## config.mk

```make
export PLATFORM = asap7
export DESIGN_NAME = phys_free_list_flat
export DESIGN_NICKNAME = d
export VERILOG_FILES = /design/src/rtl/phys_free_list_if.sv /design/src/rtl/phys_free_list.sv /design/src/flat_wrapper.sv
export SDC_FILE = /design/constraint.sdc
export NUM_CORES = 1
export LEC_CHECK = 0
export BUFFER_PORTS_ARGS = -buffer_cell BUFx2_ASAP7_75t_R
export CORE_UTILIZATION = 40
export CORNER = BC
export CTS_CLUSTER_DIAMETER = 10
export DETAILED_ROUTE_END_ITERATION = 7
export HOLD_SLACK_MARGIN = 6.0
export PLACE_DENSITY = 0.65
export SYNTH_ARGS = -nofsm -noshare
export SYNTH_HDL_FRONTEND = slang
export SYNTH_SLANG_ARGS = --single-unit
```

## constraint.sdc

```tcl
# times in ps, capacitances in fF
create_clock -name clk -period 310 [get_ports clk]
set_input_delay 15.5 -clock clk [delete_from_list [all_inputs] [get_ports clk]]
set_output_delay 15.5 -clock clk [all_outputs]
set_load 5 [all_outputs]
```

## src/rtl/phys_free_list_if.sv

```systemverilog
// rtl/phys_free_list_if.sv - allocate/return handshake bundle of the physical register free list
//
// Signals:
//   alloc_req     rename consumes the head tag this cycle
//   alloc_valid   list non-empty, alloc_phys is meaningful
//   alloc_phys    head tag, show-ahead
//   free_en       commit returns a tag
//   free_phys     tag being returned
//   free_count    number of tags currently free
//   err_dup       sticky: a returned tag was already free
//   err_overflow  sticky: a return was attempted with the list full
// Modports: master = rename/commit side, slave = free list.
interface phys_free_list_if #(
    parameter int PHYS_W = 6
);
    logic              alloc_req;
    logic              alloc_valid;
    logic [PHYS_W-1:0] alloc_phys;
    logic              free_en;
    logic [PHYS_W-1:0] free_phys;
    logic [PHYS_W:0]   free_count;
    logic              err_dup;
    logic              err_overflow;

    modport master (
        output alloc_req, free_en, free_phys,
        input  alloc_valid, alloc_phys, free_count, err_dup, err_overflow
    );

    modport slave (
        input  alloc_req, free_en, free_phys,
        output alloc_valid, alloc_phys, free_count, err_dup, err_overflow
    );
endinterface

```

## src/rtl/phys_free_list.sv

```systemverilog
// rtl/phys_free_list.sv - circular FIFO of free physical register tags with membership bitmap
//
// Ports:
//   clk   clock
//   rst   synchronous, active-high reset
//   fl    phys_free_list_if.slave: allocate port (alloc_req/alloc_valid/alloc_phys),
//         return port (free_en/free_phys), free_count and sticky error flags
//
// After reset tags 0..NUM_ARCH-1 are held by the identity architectural mapping and
// tags NUM_ARCH..NUM_PHYS-1 are queued in ascending order. Tag 0 (x0) never re-enters
// the list, so at most NUM_PHYS-1 tags can ever be free.
module phys_free_list #(
    parameter int NUM_PHYS = 64,
    parameter int NUM_ARCH = 32,
    parameter int PHYS_W   = 6
) (
    input  logic           clk,
    input  logic           rst,
    phys_free_list_if.slave fl
);
    localparam logic [PHYS_W:0]     COUNT_INIT = (PHYS_W+1)'(NUM_PHYS - NUM_ARCH);
    localparam logic [PHYS_W:0]     COUNT_FULL = (PHYS_W+1)'(NUM_PHYS - 1);
    localparam logic [PHYS_W-1:0]   TAIL_INIT  = PHYS_W'(NUM_PHYS - NUM_ARCH);
    localparam logic [NUM_PHYS-1:0] MASK_INIT  = {NUM_PHYS{1'b1}} << NUM_ARCH;

    logic [PHYS_W-1:0]   mem [NUM_PHYS];
    logic [PHYS_W-1:0]   head;
    logic [PHYS_W-1:0]   tail;
    logic [PHYS_W:0]     count;
    logic [NUM_PHYS-1:0] in_list;
    logic                err_dup_q;
    logic                err_overflow_q;

    logic ret_nz;
    logic ret_dup;
    logic ret_full;
    logic pop;
    logic push;

    assign fl.alloc_valid  = (count != '0);
    assign fl.alloc_phys   = mem[head];
    assign fl.free_count   = count;
    assign fl.err_dup      = err_dup_q;
    assign fl.err_overflow = err_overflow_q;

    // Membership is judged on the pre-edge bitmap, so returning the tag that is being
    // popped in the same cycle still counts as a duplicate.
    assign ret_nz   = fl.free_en && (fl.free_phys != '0);
    assign ret_dup  = ret_nz && in_list[fl.free_phys];
    assign ret_full = ret_nz && (count == COUNT_FULL);
    assign pop      = fl.alloc_req && fl.alloc_valid;
    assign push     = ret_nz && !in_list[fl.free_phys] && (count < COUNT_FULL);

    always_ff @(posedge clk) begin
        if (rst) begin
            // Entries past the initial tail are don't-care; the same formula fills them.
            for (int i = 0; i < NUM_PHYS; i++) begin
                mem[i] <= PHYS_W'(NUM_ARCH + i);
            end
            head           <= '0;
            tail           <= TAIL_INIT;
            count          <= COUNT_INIT;
            in_list        <= MASK_INIT;
            err_dup_q      <= 1'b0;
            err_overflow_q <= 1'b0;
        end else begin
            if (pop) begin
                head                <= head + 1'b1;
                in_list[mem[head]]  <= 1'b0;
            end
            if (push) begin
                mem[tail]             <= fl.free_phys;
                tail                  <= tail + 1'b1;
                in_list[fl.free_phys] <= 1'b1;
            end
            count <= count + (PHYS_W+1)'(push) - (PHYS_W+1)'(pop);
            if (ret_dup) begin
                err_dup_q <= 1'b1;
            end
            if (ret_full) begin
                err_overflow_q <= 1'b1;
            end
        end
    end
endmodule

```

## src/flat_wrapper.sv

```systemverilog
// flat-port wrapper written by rule: the top's interface ports become plain ports
module phys_free_list_flat 
#(
    parameter int NUM_PHYS = 64,
    parameter int NUM_ARCH = 32,
    parameter int PHYS_W   = 6
)
  (clk, rst, fl_alloc_req, fl_free_en, fl_free_phys, fl_alloc_valid, fl_alloc_phys, fl_free_count, fl_err_dup, fl_err_overflow);
  phys_free_list_if #(.PHYS_W(PHYS_W)) fl_i ();
  input  logic clk;
  input  logic rst;
  input wire logic [$bits(fl_i.alloc_req)-1:0] fl_alloc_req;
  input wire logic [$bits(fl_i.free_en)-1:0] fl_free_en;
  input wire logic [$bits(fl_i.free_phys)-1:0] fl_free_phys;
  output wire logic [$bits(fl_i.alloc_valid)-1:0] fl_alloc_valid;
  output wire logic [$bits(fl_i.alloc_phys)-1:0] fl_alloc_phys;
  output wire logic [$bits(fl_i.free_count)-1:0] fl_free_count;
  output wire logic [$bits(fl_i.err_dup)-1:0] fl_err_dup;
  output wire logic [$bits(fl_i.err_overflow)-1:0] fl_err_overflow;
  assign fl_i.alloc_req = fl_alloc_req;
  assign fl_i.free_en = fl_free_en;
  assign fl_i.free_phys = fl_free_phys;
  assign fl_alloc_valid = fl_i.alloc_valid;
  assign fl_alloc_phys = fl_i.alloc_phys;
  assign fl_free_count = fl_i.free_count;
  assign fl_err_dup = fl_i.err_dup;
  assign fl_err_overflow = fl_i.err_overflow;
  phys_free_list #(.NUM_PHYS(NUM_PHYS), .NUM_ARCH(NUM_ARCH), .PHYS_W(PHYS_W)) u_core (.clk(clk), .rst(rst), .fl(fl_i));
endmodule
```

## asap7_excerpts/config.mk

```make
# From asap7/config.mk (excerpt)
# The design's config.mk overrides what is set with ?=.
export DONT_USE_CELLS          = *x1p*_ASAP7* *xp*_ASAP7*
export DONT_USE_CELLS          += SDF* ICG*
export IO_PLACER_H             ?= M4
export IO_PLACER_V             ?= M5
export MIN_ROUTING_LAYER       ?= M2
export MIN_CLK_ROUTING_LAYER   ?= M4
export MAX_ROUTING_LAYER       ?= M7
```

## asap7_excerpts/tech.lef

```lef
# From asap7/lef/asap7_tech_1x_201209.lef (excerpt)
LAYER M2
  TYPE ROUTING ;
  DIRECTION HORIZONTAL ;
  WIDTH 0.018 ;
  PITCH 0.045 0.036 ;
END M2
LAYER M3
  TYPE ROUTING ;
  DIRECTION VERTICAL ;
  PITCH 0.036 ;
  WIDTH 0.018 ;
END M3
LAYER M4
  TYPE ROUTING ;
  DIRECTION HORIZONTAL ;
  PITCH 0.048 ;
  WIDTH 0.024 ;
END M4
LAYER M5
  TYPE ROUTING ;
  DIRECTION VERTICAL ;
  PITCH 0.048 ;
  WIDTH 0.024 ;
END M5
LAYER M6
  TYPE ROUTING ;
  DIRECTION HORIZONTAL ;
  PITCH 0.064 ;
  WIDTH 0.032 ;
END M6
LAYER M7
  TYPE ROUTING ;
  DIRECTION VERTICAL ;
  PITCH 0.064 ;
  WIDTH 0.032 ;
  TYPE ROUTING ;
  DIRECTION VERTICAL ;
END M7
# From asap7/lef/asap7sc7p5t_28_R_1x_220121a.lef (excerpt)
SITE asap7sc7p5t
  CLASS CORE ;
  SIZE 0.054 BY 0.270 ;
END asap7sc7p5t
```

## asap7_excerpts/setRC.tcl

```tcl
# From asap7/setRC.tcl (excerpt)
# Resistance in kohm and capacitance in fF, per um of wire. Final timing uses extracted values instead.
set_layer_rc -layer M2 -resistance 4.62311E-02 -capacitance 1.84542E-01
set_layer_rc -layer M3 -resistance 3.63251E-02 -capacitance 1.53955E-01
set_layer_rc -layer M4 -resistance 2.03083E-02 -capacitance 1.89434E-01
set_layer_rc -layer M5 -resistance 1.93005E-02 -capacitance 1.71593E-01
set_layer_rc -layer M6 -resistance 1.18619E-02 -capacitance 1.76146E-01
set_layer_rc -layer M7 -resistance 1.25311E-02 -capacitance 1.47030E-01
set_wire_rc -signal -resistance 3.23151E-02 -capacitance 1.73323E-01
set_wire_rc -clock -resistance 5.13971E-02 -capacitance 1.44549E-01
```

## asap7_excerpts/cells.lib

```liberty
/* An excerpt, not the whole library; the values are those that the flow read. Cells: for some kinds
   of gate, the type with the most total area after synthesis of the first run. It also covers part
   of the worst setup path after synthesis of the first run. Some of that path's arcs have their
   delay table, with only the index points near the path's slews and loads. Of an arc's conditions,
   only those that set its delay on the path are kept. All files have the units and conditions of
   the first. Other cells, attributes and tables are omitted. */
/* asap7/lib/NLDM/asap7sc7p5t_AO_RVT_FF_nldm_211120.lib.gz */
library (asap7sc7p5t_AO_RVT_FF_nldm_211120) {
  delay_model : table_lookup;
  capacitive_load_unit (1,ff);
  leakage_power_unit : "1pW";
  time_unit : "1ps";
  voltage_unit : "1V";
  nom_temperature : 0;
  nom_voltage : 0.77;
  operating_conditions (PVT_0P77V_0C) {
    process : 1;
    temperature : 0;
    voltage : 0.77;
  }
  cell (AO21x1_ASAP7_75t_R) {
    area : 0.08748;
    leakage_power () {
      value : 82.0151;
    }
    pin (Y) {
      direction : output;
      function : "(A1 * A2) + (B)";
      max_capacitance : 46.08;
    }
    pin (A1) {
      direction : input;
      capacitance : 0.620008;
    }
    pin (A2) {
      direction : input;
      capacitance : 0.634173;
    }
    pin (B) {
      direction : input;
      capacitance : 0.634463;
    }
  }
}
/* asap7/lib/NLDM/asap7sc7p5t_INVBUF_RVT_FF_nldm_220122.lib.gz */
library (asap7sc7p5t_INVBUF_RVT_FF_nldm_211120) {
  lu_table_template (delay_template_7x7_x1) {
    variable_1 : input_net_transition;
    variable_2 : total_output_net_capacitance;
  }
  cell (BUFx6f_ASAP7_75t_R) {
    area : 0.1458;
    pin (Y) {
      direction : output;
      function : "A";
      max_capacitance : 184.32;
      timing () {
        related_pin : "A";
        timing_sense : positive_unate;
        timing_type : combinational;
        cell_rise (delay_template_7x7_x1) {
          index_1 ("10, 20");
          index_2 ("2.88, 5.76, 11.52");
          values ( \
            "12.7552, 14.4453, 17.3573", \
            "15.2904, 17.0001, 19.9247" \
          );
        }
      }
    }
    pin (A) {
      direction : input;
      capacitance : 1.33316;
    }
  }
}
/* asap7/lib/NLDM/asap7sc7p5t_OA_RVT_FF_nldm_211120.lib.gz */
library (asap7sc7p5t_OA_RVT_FF_nldm_211120) {
  cell (OA21x2_ASAP7_75t_R) {
    area : 0.10206;
    leakage_power () {
      value : 118.393;
    }
    pin (Y) {
      direction : output;
      function : "(A1 * B) + (A2 * B)";
      max_capacitance : 92.16;
    }
    pin (A1) {
      direction : input;
      capacitance : 0.618357;
    }
    pin (A2) {
      direction : input;
      capacitance : 0.64849;
    }
    pin (B) {
      direction : input;
      capacitance : 0.636321;
    }
  }
}
/* asap7/lib/NLDM/asap7sc7p5t_SIMPLE_RVT_FF_nldm_211120.lib.gz */
library (asap7sc7p5t_SIMPLE_RVT_FF_nldm_250407) {
  lu_table_template (delay_template_7x7) {
    variable_1 : input_net_transition;
    variable_2 : total_output_net_capacitance;
  }
  cell (FAx1_ASAP7_75t_R) {
    area : 0.20412;
    pin (CON) {
      direction : output;
      function : "(!A * !B) + (!A * !CI) + (!B * !CI)";
      max_capacitance : 46.08;
      timing () {
        related_pin : "CI";
        timing_sense : negative_unate;
        timing_type : combinational;
        when : "(!A * B)";
        cell_rise (delay_template_7x7) {
          index_1 ("10, 20");
          index_2 ("2.88, 5.76");
          values ( \
            "26.4331, 41.4159", \
            "29.5052, 44.5427" \
          );
        }
      }
    }
    pin (SN) {
      direction : output;
      function : "(A * B * !CI) + (A * !B * CI) + (!A * B * CI) + (!A * !B * !CI)";
      max_capacitance : 46.08;
    }
    pin (A) {
      direction : input;
      capacitance : 2.04328;
    }
    pin (B) {
      direction : input;
      capacitance : 2.24198;
    }
    pin (CI) {
      direction : input;
      capacitance : 1.65129;
    }
  }
  cell (NAND2x2_ASAP7_75t_R) {
    area : 0.1458;
    pin (Y) {
      direction : output;
      function : "(!A) + (!B)";
      max_capacitance : 92.16;
      timing () {
        related_pin : "B";
        timing_sense : negative_unate;
        timing_type : combinational;
        cell_rise (delay_template_7x7) {
          index_1 ("20, 40, 80");
          index_2 ("2.88, 5.76");
          values ( \
            "12.9648, 17.418", \
            "17.103, 22.9483", \
            "23.1983, 30.8732" \
          );
        }
      }
    }
    pin (A) {
      direction : input;
      capacitance : 2.09909;
    }
    pin (B) {
      direction : input;
      capacitance : 2.22176;
    }
  }
  cell (NOR2x1_ASAP7_75t_R) {
    area : 0.08748;
    pin (Y) {
      direction : output;
      function : "(!A * !B)";
      max_capacitance : 46.08;
      timing () {
        related_pin : "B";
        timing_sense : negative_unate;
        timing_type : combinational;
        cell_fall (delay_template_7x7) {
          index_1 ("20, 40, 80, 160");
          index_2 ("0.72, 1.44, 2.88");
          values ( \
            "8.81029, 11.4265, 15.6103", \
            "11.1162, 14.5169, 20.0074", \
            "14.1667, 18.6409, 25.8586", \
            "18.2503, 24.149, 33.5791" \
          );
        }
      }
    }
    pin (A) {
      direction : input;
      capacitance : 1.08944;
    }
    pin (B) {
      direction : input;
      capacitance : 1.10419;
    }
  }
  cell (OR3x1_ASAP7_75t_R) {
    area : 0.08748;
    cell_leakage_power : 72.8067;
    leakage_power () {
      value : 72.8067;
    }
    pin (Y) {
      direction : output;
      function : "(A) + (B) + (C)";
      max_capacitance : 46.08;
    }
    pin (A) {
      direction : input;
      capacitance : 0.653695;
    }
    pin (B) {
      direction : input;
      capacitance : 0.613187;
    }
    pin (C) {
      direction : input;
      capacitance : 0.646268;
    }
  }
  cell (OR3x2_ASAP7_75t_R) {
    area : 0.10206;
    pin (Y) {
      direction : output;
      function : "(A) + (B) + (C)";
      max_capacitance : 92.16;
      timing () {
        related_pin : "C";
        timing_sense : positive_unate;
        timing_type : combinational;
        cell_fall (delay_template_7x7) {
          index_1 ("10, 20, 40");
          index_2 ("1.44, 2.88, 5.76, 11.52");
          values ( \
            "25.3237, 28.2422, 32.9567, 40.8896", \
            "27.023, 29.9376, 34.6591, 42.5824", \
            "29.9781, 32.9546, 37.7433, 45.7129" \
          );
        }
      }
    }
    pin (A) {
      direction : input;
      capacitance : 0.654571;
    }
    pin (B) {
      direction : input;
      capacitance : 0.613134;
    }
    pin (C) {
      direction : input;
      capacitance : 0.643408;
    }
  }
}
/* asap7/lib/NLDM/asap7sc7p5t_SEQ_RVT_FF_nldm_220123.lib */
library (asap7sc7p5t_SEQ_RVT_FF_nldm_220123) {
  cell (DFFHQNx1_ASAP7_75t_R) {
    area : 0.2916;
    leakage_power () {
      value : 150.698;
    }
    pin (QN) {
      direction : output;
      function : "IQN";
      max_capacitance : 46.08;
    }
    pin (CLK) {
      direction : input;
      capacitance : 0.52201;
    }
    pin (D) {
      direction : input;
      capacitance : 0.62135;
    }
    ff (IQN,IQNN) {
      clocked_on : "CLK";
      next_state : "!D";
    }
  }
}
```

# The excerpt's cells in the synthesized netlist of the first run
# cell_type n total_area_um2
set synth_cells_by_type {}
lappend synth_cells_by_type {DFFHQNx1 475 138.510}
lappend synth_cells_by_type {OA21x2 249 25.413}
lappend synth_cells_by_type {OR3x1 251 21.957}
lappend synth_cells_by_type {AO21x1 196 17.146}
lappend synth_cells_by_type {NOR2x1 23 2.012}
lappend synth_cells_by_type {BUFx6f 13 1.895}
lappend synth_cells_by_type {NAND2x2 10 1.458}
lappend synth_cells_by_type {FAx1 1 0.204}
lappend synth_cells_by_type {OR3x2 1 0.102}
lappend synth_cells_by_type {{other types (40)} 1536 146.033}
lappend synth_cells_by_type {total 2755 354.731}

# Worst setup path after synthesis of the first run, arc by arc
# Ideal clock, no wire load.
dict set report synth_path_start {
  kind {input port to flip-flop}
  input_arrival_ps 15.5
}
# cell_type arc edge_in_out input_transition_ps output_load_fF arc_delay_ps
set synth_arcs {}
lappend synth_arcs {BUFx4f A->Y rise->rise 0.0 9.82 16.0}
lappend synth_arcs {INVx2 A->Y rise->fall 17.7 2.53 8.7}
lappend synth_arcs {BUFx3 A->Y fall->fall 10.4 6.13 18.6}
lappend synth_arcs {OR3x2 C->Y fall->fall 13.4 4.34 31.2}
lappend synth_arcs {OA22x2 A2->Y fall->fall 17.6 1.15 20.7}
lappend synth_arcs {AO31x2 A3->Y fall->fall 8.2 1.61 16.0}
lappend synth_arcs {AND5x2 E->Y fall->fall 7.3 8.38 30.7}
lappend synth_arcs {NAND2x2 B->Y fall->rise 24.9 3.94 15.7}
lappend synth_arcs {BUFx6f A->Y rise->rise 18.6 7.90 17.7}
lappend synth_arcs {BUFx6f A->Y rise->rise 11.5 6.45 15.2}
lappend synth_arcs {BUFx2 A->Y rise->rise 9.9 6.52 21.8}
lappend synth_arcs {NOR2x1 A->Y rise->fall 22.2 1.65 14.1}
lappend synth_arcs {FAx1 CI->CON fall->rise 15.7 3.47 31.3}
lappend synth_arcs {NOR2x1 B->Y rise->fall 56.9 0.51 11.3}
lappend synth_arcs {AO32x1 A3->Y fall->fall 13.6 0.92 24.5}
lappend synth_arcs {XNOR2x2 B->Y fall->rise 10.3 0.58 20.5}
lappend synth_arcs {AND2x2 B->Y rise->rise 6.9 0.62 13.7}
dict set report synth_capture {
  arrival_time_ps 343.1
  required_time_ps 295.0
  path_slack_ps -48.2
}

==> metrics.yaml, run 1 <==
routedWlPerCell_um: 3.10
cts_root_buffer: "BUFx8"
worst_slew_pin_slew_ps: 229
ant_nets: 0
min_period_ps: 371
drt_iter0_markers: 826
routed_via_density: 8.75
insertion_delay_ps: 79
rr_endpoint: "u_core.in_list[49]"
htreeDepth: 1
final_area_sq_um: 398
hold_viol: 0
dpl-instance-area_sq_um: 377
post-synth-top-area-cell: "DFFHQNx1"
syn_to_final_growth_pct: 12.1
worstHoldPathType: "primary input to register"
tritoncts_num_sinks: 475
row_count: 109
power_leakage_uw: 0.288
io_buffers: 25
clk_pin_slew_ps: 16
die_w_um: 31.8
syn_area_sq_um: 355
reg2reg_slack_ps: -38
yosysUniqueCellTypes: 49
internal-power_uw: 3910
synth-seq-area-share_pct: 39.0
num_antenna_cells: 0
swShare_pct: 29.2
power_frac_comb_pct: 22.0
fill_cells: 4088
regArea_sq_um: 139
grt_pass1_vias: 24600
status: "finished with violations"
start_kind: "register"
critPathRequiredTime_ps: 295
coreArea_sq_um: 874
cp_data_arrival_time_ps: 355
clkPwrFrac_pct: 34.8
grt_overflow_total: 0
die_area_sq_um: 1010
fmax_ghz: 2.70
dp_hpwl_um: 6570
most-common-layout-cells: "472 x DFFHQNx1, 250 x OR3x1, 249 x OA21x2"
slew_headroom_pct: 28.3
ys_ff_latch: 475
drc: 0
vias: 28000
power_density_nw_per_um2: 13900
setup_viol: 70
drv_slew: 0
ys_warn_count: 1
end_kind: "primary output"
start_util_pct: 40.6
rsz0062_at_grt: "true"
yosys.area.top_type_share_pct: 39.0
total_power_uw: 5520
cts_tree: "done"
grt_usage_pct: 11.5
setup_ws_ps: -61.0
path_class: "register to primary output"
cp_max_fo: 20
io_pins: 26
drive_above_1_share_pct: 33.8
violations: "negative setup slack"
gp_congestion: 0.603
wl_um: 9940
max-vdd-ir-drop_mv: 6.55
synth_area_leaders: "DFFHQNx1 39%, OA21x2 7.2%, OR3x1 6.2%"
postSynthAreaPerCell_sq_um: 0.129
ys.flop_type: "DFFHQNx1"
multiInputGateArea_sq_um: 189
reg2regPathDepth: 16
place_ws_ps: -24.2
maxCapViolCount: 0
grt_max_degree: 122
numCtsBuffers: 29
power.switching_uw: 1610
nNetsFinal: 2923
mostFrequentLayoutCell: "DFFHQNx1"
clock-skew-final_ps: 11.2
drt-pass1-iter-count: 5
dieHeight_um: 31.8
grt_pass1_wl_um: 14500
synth_cells: 2755
period_share_pct: 120
synth_fp_nets: 2766
p_seq_share_pct: 43.2
synth-async-reset-ratio_pct: 0
clockBufferDepth: 3
crit_end: "fl_alloc_phys[4]"
[timing repair]
item,4_1_cts,5_1_grt
setup buffers,16,3
cloned,5,0
endpoints found under the setup margin,70,93
pin swaps,46,9
hold buffers,24,0
hold endpoints to repair,198,0
resized for setup,98,13
[power by group through the flow]
| stage | Clock, uW | Sequential (uW) | Combinational (uW) |
|---|---|---|---|
| 2_1_floorplan | 0 | 2460 | 812 |
| 3_3_place_gp | 0 | 2470 | 1080 |
| 3_5_place_dp | 0 | 2470 | 1080 |
| 4_1_cts | 1920 | 2390 | 1190 |
| 5_1_grt | 1980 | 2380 | 1250 |
| 6_report | 1920 | 2380 | 1220 |
[Yosys cell counts, types with 9 or more instances]
cell type    n
OA211x2     79
OA22x2      13
OAI21x1    155
BUFx2      210
BUFx3       28
AND4x1      32
AOI22x1     34
INVx2        9
NAND2x2     10
OR3x1      251
NAND3x1     29
AO221x1     35
AND3x1     186
AO32x1      15
OR4x1       46
AO21x1     196
OR5x1       12
AOI21x1    111
NOR2x1      23
AND2x2     112
INVx1      197
BUFx6f      13
OA21x2     249
NAND2x1    149
OR2x2       17
AO22x1      13
DFFHQNx1   475
[sequential cells by signal, indices dropped and copies added, names as in the netlist, named ones only]
name and cells:
u_core.head 6, u_core.mem 384, u_core.in_list 64, u_core.fl.err_dup 1
u_core.fl.free_count 7, u_core.fl.err_overflow 1, u_core.tail 6
[metrics by stage]
step | instances | TNS [ps] | hold slack (ps) | util [%]
6_report | 3205 | -2177 | 9.15 | 45.5
4_1_cts | 3202 | -1180 | 6.31 | 45.4
3_3_place_gp | 3106 | -4495 | 36.5 | 43.1
2_1_floorplan | 2755 | -49.2 | 35.3 | -
5_1_grt | 3205 | -2420 | 7.57 | 45.5
3_5_place_dp | 3106 | -4717 | 36.8 | 43.1
[cell families (layout without fill, tap and decap cells)]
group	after synthesis	in the layout	synth area share [%]
AO/OA/AOI/OAI	924	924	28.9
XOR/XNOR	9	9	0.411
adder cells (fa/ha/maj)	1	1	0.0575
buffers and inverters	462	639	8.27
flip-flops	475	475	39.0
AND/OR/NAND/NOR	884	884	23.3
[worst max-delay path, cell delays in order, from the launching register on]
cell and delay, ps:
DFFHQNx3 52, BUFx6f 22, BUFx12f 18, OR2x2 21
OA211x2 28, OR4x1 27, AO33x2 33, AO221x2 32
INVx2 9, BUFx3 14, BUFx6f 13
[area by class of cell]
cell class	count	area share (%)
repair buffers	381	10.2
multi-input cells	1818	47.4
inverters	207	2.34
well taps	273	2.00
clock inverters	11	0.454
clock buffers	40	2.68
flip-flops and latches	475	34.8
[routing by layer]
layer	share of wire, %	wire length [um]	global-route usage (%)
M2	36	3580	27.3
M3	50	4940	24.2
M4	12	1160	2.24
M5	2.5	247	1.75
M6	0.081	8	0
M7	0	0	0
[worst min path at each step]
stage                     depth (start not counted)              start            endpoint
after detailed placement                          1  u_core.fl.err_dup   u_core.fl.err_dup
final                                             4    fl_free_phys[0]   u_core.mem[33][0]
after CTS                                         5    fl_free_phys[5]  u_core.in_list[49]
after global placement                            1  u_core.fl.err_dup   u_core.fl.err_dup
after floorplan                                   1  u_core.fl.err_dup   u_core.fl.err_dup
after global routing                              4    fl_free_phys[0]   u_core.mem[33][0]
Power figures use the tool's default switching activity.
==> run 2, diff against run 1 <==
--- a/config.mk
+++ b/config.mk
@@ -5,13 +5,14 @@
 export SDC_FILE = /design/constraint.sdc
 export NUM_CORES = 1
 export LEC_CHECK = 0
+export ABC_CLOCK_PERIOD_IN_PS = 310
 export BUFFER_PORTS_ARGS = -buffer_cell BUFx2_ASAP7_75t_R
 export CORE_UTILIZATION = 40
 export CORNER = BC
 export CTS_CLUSTER_DIAMETER = 10
 export DETAILED_ROUTE_END_ITERATION = 7
 export HOLD_SLACK_MARGIN = 6.0
-export PLACE_DENSITY = 0.65
+export PLACE_DENSITY = 0.56
 export SYNTH_ARGS = -nofsm -noshare
 export SYNTH_HDL_FRONTEND = slang
 export SYNTH_SLANG_ARGS = --single-unit
==> run 2 against run 1 <==
  * The flow still finishes with violations (negative setup slack)
  * Total power rose by 0.80%
  * Utilization increased by 0.050 points
  * Clock power about the same
  * Register-to-register slack better by 4 ps
  * Die area unchanged
  * Wire length rose by 5.1%
  * Global-route usage is 0.63 points higher
  * Worst setup slack improved by 1.4 ps
  * Combinational power about the same
  * Critical endpoint is now fl_alloc_phys[1]
  * Clock-buffer cell count is 1 higher
==> metrics.yaml, run 2 (synthesis results as in run 1) <==
vias: 27700
num_antenna_cells: 0
worst_slew_pin_slew_ps: 274
insertion_delay_ps: 84
grt_pass1_vias: 24300
slowest_delay_ps: 49
slowest_stage: "DFFHQNx3"
fmax_ghz: 2.71
routed_via_density: 8.66
numCtsBuffers: 29
violations: "negative setup slack"
grt_pass1_wl_um: 15100
max-vdd-ir-drop_mv: 6.20
wl_m2_um: 3990
drive_above_1_share_pct: 33.7
coreArea_sq_um: 874
worstPathBufferInverterCount: 7
maxCapViolCount: 0
end_kind: "primary output"
worstPathCellList: "BUFx6f -> BUFx12f -> BUFx12f -> NAND2x1 -> OA211x2 -> OR3x1 -> AO21x1 -> OA211x2 -> AOI22x1 -> INVx2 -> BUFx3 -> BUFx6f -> BUFx6f"
start_kind: "register"
power.switching_uw: 1620
drv_slew: 0
clock-skew-final_ps: 14.0
place_ws_ps: -37.9
reg2reg_slack_ps: -34
power_leakage_uw: 0.288
clockBufferDepth: 3
drc: 0
power_frac_comb_pct: 22.2
swShare_pct: 29.1
io_pins: 26
tritoncts_num_sinks: 475
routedWlPerCell_um: 3.26
crit_top_cell: "BUFx6f"
io_buffers: 25
dpl-instance-area_sq_um: 375
row_count: 109
slew_headroom_pct: 14.3
nNetsFinal: 2922
die_w_um: 31.8
gp_congestion: 0.603
drt-pass1-iter-count: 4
path_class: "register to primary output"
power_density_nw_per_um2: 14000
syn_to_final_growth_pct: 12.3
internal-power_uw: 3950
status: "finished with violations"
dp_hpwl_um: 6850
setup_ws_ps: -59.6
cts_tree: "done"
dieHeight_um: 31.8
wl_m4_um: 1060
final_area_sq_um: 398
period_share_pct: 119
min_period_ps: 370
final_cells: 3203
die_area_sq_um: 1010
m3_length_um: 5220
fin_util_pct: 45.6
wl_um: 10400
largest_register: "u_core.mem"
largest_reg_flops: 384
setup_viol: 78
rsz0062_at_grt: "true"
critPathTopFamily: "buffers and inverters"
hold_viol: 0
clkPwrFrac_pct: 35.0
grt_max_degree: 97
cp_data_arrival_time_ps: 354
htreeDepth: 1
mostFrequentLayoutCell: "DFFHQNx1"
start_util_pct: 40.6
total_power_uw: 5560
worstHoldPathType: "primary input to register"
most-common-layout-cells: "472 x DFFHQNx1, 250 x OR3x1, 249 x OA21x2"
critPathRequiredTime_ps: 295
p_seq_share_pct: 42.8
cts_root_buffer: "BUFx8"
drt_iter0_markers: 643
clk_pin_slew_ps: 14
ant_nets: 0
dp_cells: 3092
grt_usage_pct: 12.1
cp_max_fo: 6
grt_overflow_total: 0
min-delay-start: "fl_free_phys[4]"
run 2: worst paths after layout:
kind,endpoint,cells after the start
max,fl_alloc_phys[1],13
min,u_core.mem[12][4],5
max reg2reg,u_core.in_list[3],14
min reg2reg,u_core.fl.err_dup,1
run 2: layout make-up:
cell class,count,area (sq um)
Timing Repair Buffer,380,40.5
Sequential cell,475,139
Fill cell,4257,476
Clock buffer,41,11.0
Multi-Input combinational cell,1818,189
Tap cell,273,7.96
Inverter,207,9.29
Clock inverter,9,2.14
run 2: repair_timing:
| item | CTS | global route |
|---|---|---|
| setup buffers | 22 | 7 |
| hold endpoints to repair | 177 | 0 |
| hold buffers | 28 | 0 |
| pin swaps | 61 | 21 |
| cloned | 5 | 0 |
| resized for setup | 88 | 21 |
| setup endpoints to repair | 70 | 97 |
run 2: metal layers:
metal | vias to the layer above | global-route usage, % | share of wire, %
M1 | 10000 | - | -
M2 | 15700 | 29.1 | 38
M3 | 1843 | 25.5 | 50
M4 | 127 | 2.35 | 10
M5 | 0 | 1.49 | 1.6
M6 | 0 | 0 | 0
M7 | - | 0 | 0
run 2: power groups by stage:
stage               Sequential, uW  Clock (uW)  Combinational, uW
floorplan                     2460           0                812
global placement              2470           0               1080
detailed placement            2470           0               1080
CTS                           2390        1960               1190
global route                  2380        2020               1270
finish                        2380        1950               1230
run 2: metrics by stage:
step	hold slack (ps)	TNS [ps]
CTS	7.02	-1426
finish	13.1	-1897
global route	11.3	-2292
detailed placement	36.6	-8139
floorplan	35.3	-49.2
global placement	36.8	-8473
run 2: worst register-to-register path: stages (launching register included):
cell and delay (ps):
DFFHQNx1 54, NOR2x1 19, BUFx6f 21, BUFx3 30, OA211x2 25, AO21x1 16, OA21x2 18, OR3x1 27
AOI22x1 22, BUFx3 19, BUFx6f 13, NOR3x1 15, BUFx6f 18, AO21x1 24, AOI21x1 9
==> run 3, diff against run 2 <==
--- a/config.mk
+++ b/config.mk
@@ -5,14 +5,14 @@
 export SDC_FILE = /design/constraint.sdc
 export NUM_CORES = 1
 export LEC_CHECK = 0
-export ABC_CLOCK_PERIOD_IN_PS = 310
+export ABC_CLOCK_PERIOD_IN_PS = 460
 export BUFFER_PORTS_ARGS = -buffer_cell BUFx2_ASAP7_75t_R
 export CORE_UTILIZATION = 40
 export CORNER = BC
 export CTS_CLUSTER_DIAMETER = 10
 export DETAILED_ROUTE_END_ITERATION = 7
 export HOLD_SLACK_MARGIN = 6.0
-export PLACE_DENSITY = 0.56
+export PLACE_DENSITY = 0.54
 export SYNTH_ARGS = -nofsm -noshare
 export SYNTH_HDL_FRONTEND = slang
 export SYNTH_SLANG_ARGS = --single-unit
==> constraint.sdc (replaced) <==
# times in ps, capacitances in fF
create_clock -name clk -period 460 [get_ports clk]
set_input_delay 23 -clock clk [delete_from_list [all_inputs] [get_ports clk]]
set_output_delay 23 -clock clk [all_outputs]
set_load 5 [all_outputs]
==> run 3 against run 2 <==
  * The flow now finishes without violations
  * Non-clock buffer count down 255
  * Utilization down 3.6 points
  * Total power down 36%
  * Sequential power down 32%
  * Largest cell class unchanged
  * Largest power group unchanged
==> metrics.yaml, run 3 (synthesis results as in run 1) <==
grt_usage_pct: 11.9
grt_overflow_total: 0
dp_hpwl_um: 6530
place_ws_ps: 45.7
max-vdd-ir-drop_mv: 4.33
path_class: "register to primary output"
most-common-layout-cells: "473 x DFFHQNx1, 251 x OR3x1, 249 x OA21x2"
rr_endpoint: "u_core.in_list[55]"
tritoncts_num_sinks: 475
drv_slew: 0
gp_congestion: 0.583
mostFrequentLayoutCell: "DFFHQNx1"
status: "completed"
nNetsFinal: 2667
setup_viol: 0
power_leakage_uw: 0.247
rsz0062_at_grt: "false"
ant_nets: 0
drive_above_1_share_pct: 26.5
grt_pass1_vias: 22800
p_seq_share_pct: 45.2
start_kind: "register"
wl_m4_um: 1030
largest_reg_flops: 384
drt_iter0_markers: 723
die_area_sq_um: 1010
wl_um: 10300
drt-pass1-iter-count: 5
routedWlPerCell_um: 3.49
cts_tree: "done"
fmax_ghz: 2.21
min_period_ps: 452
holdWs_ps: 10.9
coreArea_sq_um: 874
io_buffers: 25
num_antenna_cells: 0
setup_ws_ps: 7.56
die_w_um: 31.8
cp_max_fo: 37
swShare_pct: 29.9
reg2regPathDepth: 12
worst_slew_pin_slew_ps: 292
m3_length_um: 4940
cts_root_buffer: "BUFx8"
slew_headroom_pct: 8.65
power_frac_comb_pct: 18.2
dieHeight_um: 31.8
routed_via_density: 9.07
fin_util_pct: 42.0
clockBufferDepth: 3
hold_viol: 0
row_count: 109
start_util_pct: 40.6
setup_tns_ps: 0
reg2reg_slack_ps: 40
power.switching_uw: 1070
worstHoldPathType: "primary input to register"
internal-power_uw: 2500
period_share_pct: 98.4
clock-skew-final_ps: 12.4
io_pins: 26
drc: 0
largest_register: "u_core.mem"
clk_pin_slew_ps: 16
syn_to_final_growth_pct: 3.43
htreeDepth: 1
grt_pass1_wl_um: 14700
dp_cells: 2869
critPathRequiredTime_ps: 437
power_density_nw_per_um2: 9720
crit_end: "fl_alloc_phys[1]"
numCtsBuffers: 29
vias: 26800
insertion_delay_ps: 82
clkPwrFrac_pct: 36.5
final_cells: 2951
cp_data_arrival_time_ps: 429
grt_max_degree: 106
maxCapViolCount: 0
end_kind: "primary output"
wl_m2_um: 4190
==> run 3: changes by cell type in the layout (fill, tap and decap cells not counted), sizes merged <==
cell     change
CKINVDC      -3
INV         +10
BUF        -259
==> run 3: power by group through the flow <==
| stage | Combinational (uW) | Sequential (uW) | Clock [uW] |
|---|---|---|---|
| after detailed placement | 636 | 1670 | 0 |
| final | 650 | 1610 | 1300 |
| after CTS | 643 | 1610 | 1310 |
| after floorplan | 542 | 1660 | 0 |
| after global placement | 637 | 1670 | 0 |
| after global routing | 671 | 1610 | 1360 |
==> run 3: layout make-up <==
cell class	instances	area (sq um)
Clock inverter	16	2.19
Inverter	207	9.27
Sequential cell	475	139
Fill cell	4258	507
Multi-Input combinational cell	1818	187
Timing Repair Buffer	125	11.7
Tap cell	273	7.96
Clock buffer	37	10.3
==> run 3: worst min-delay path by stage <==
| stage | start | to | cells past startpoint |
|---|---|---|---|
| floorplan | u_core.fl.err_dup | u_core.fl.err_dup | 1 |
| finish | fl_free_phys[3] | u_core.mem[9][3] | 4 |
| global placement | u_core.fl.err_dup | u_core.fl.err_dup | 1 |
| CTS | fl_free_phys[2] | u_core.mem[8][2] | 4 |
| detailed placement | u_core.fl.err_dup | u_core.fl.err_dup | 1 |
| global route | fl_free_phys[4] | u_core.mem[47][4] | 5 |
==> run 3: stage by stage <==
stage          total power (uW)  area (sq um)
2_1_floorplan              2200           355
3_3_place_gp               2300           352
3_5_place_dp               2300           352
4_1_cts                    3570           366
5_1_grt                    3640           367
6_report                   3570           367
==> run 3: critical path, cell delays in order (launching register included) <==
cell      delay (ps)
DFFHQNx2          50
BUFx6f            21
NOR2x1            18
BUFx6f            23
OA211x2           53
AO21x1            18
OR5x1             35
AND3x1            20
AOI22x1           24
INVx2             17
BUFx2             24
==> run 3: what timing repair did <==
action                                  4_1_cts  5_1_grt
setup buffers                                 0        1
endpoints found under the setup margin        0        2
resized for setup                             0        2
hold buffers                                 27        0
endpoints found under the hold margin       138        0
==> run 3: per-layer routing <==
metal / up-vias / global-route usage [%] / share of wire, %
M5: 0 / 1.25 / 1.4
M6: 0 / 0 / 0
M7: - / 0 / 0
M4: 112 / 2.51 / 10
M2: 15400 / 30.0 / 41
M1: 9510 / - / -
M3: 1754 / 23.8 / 48
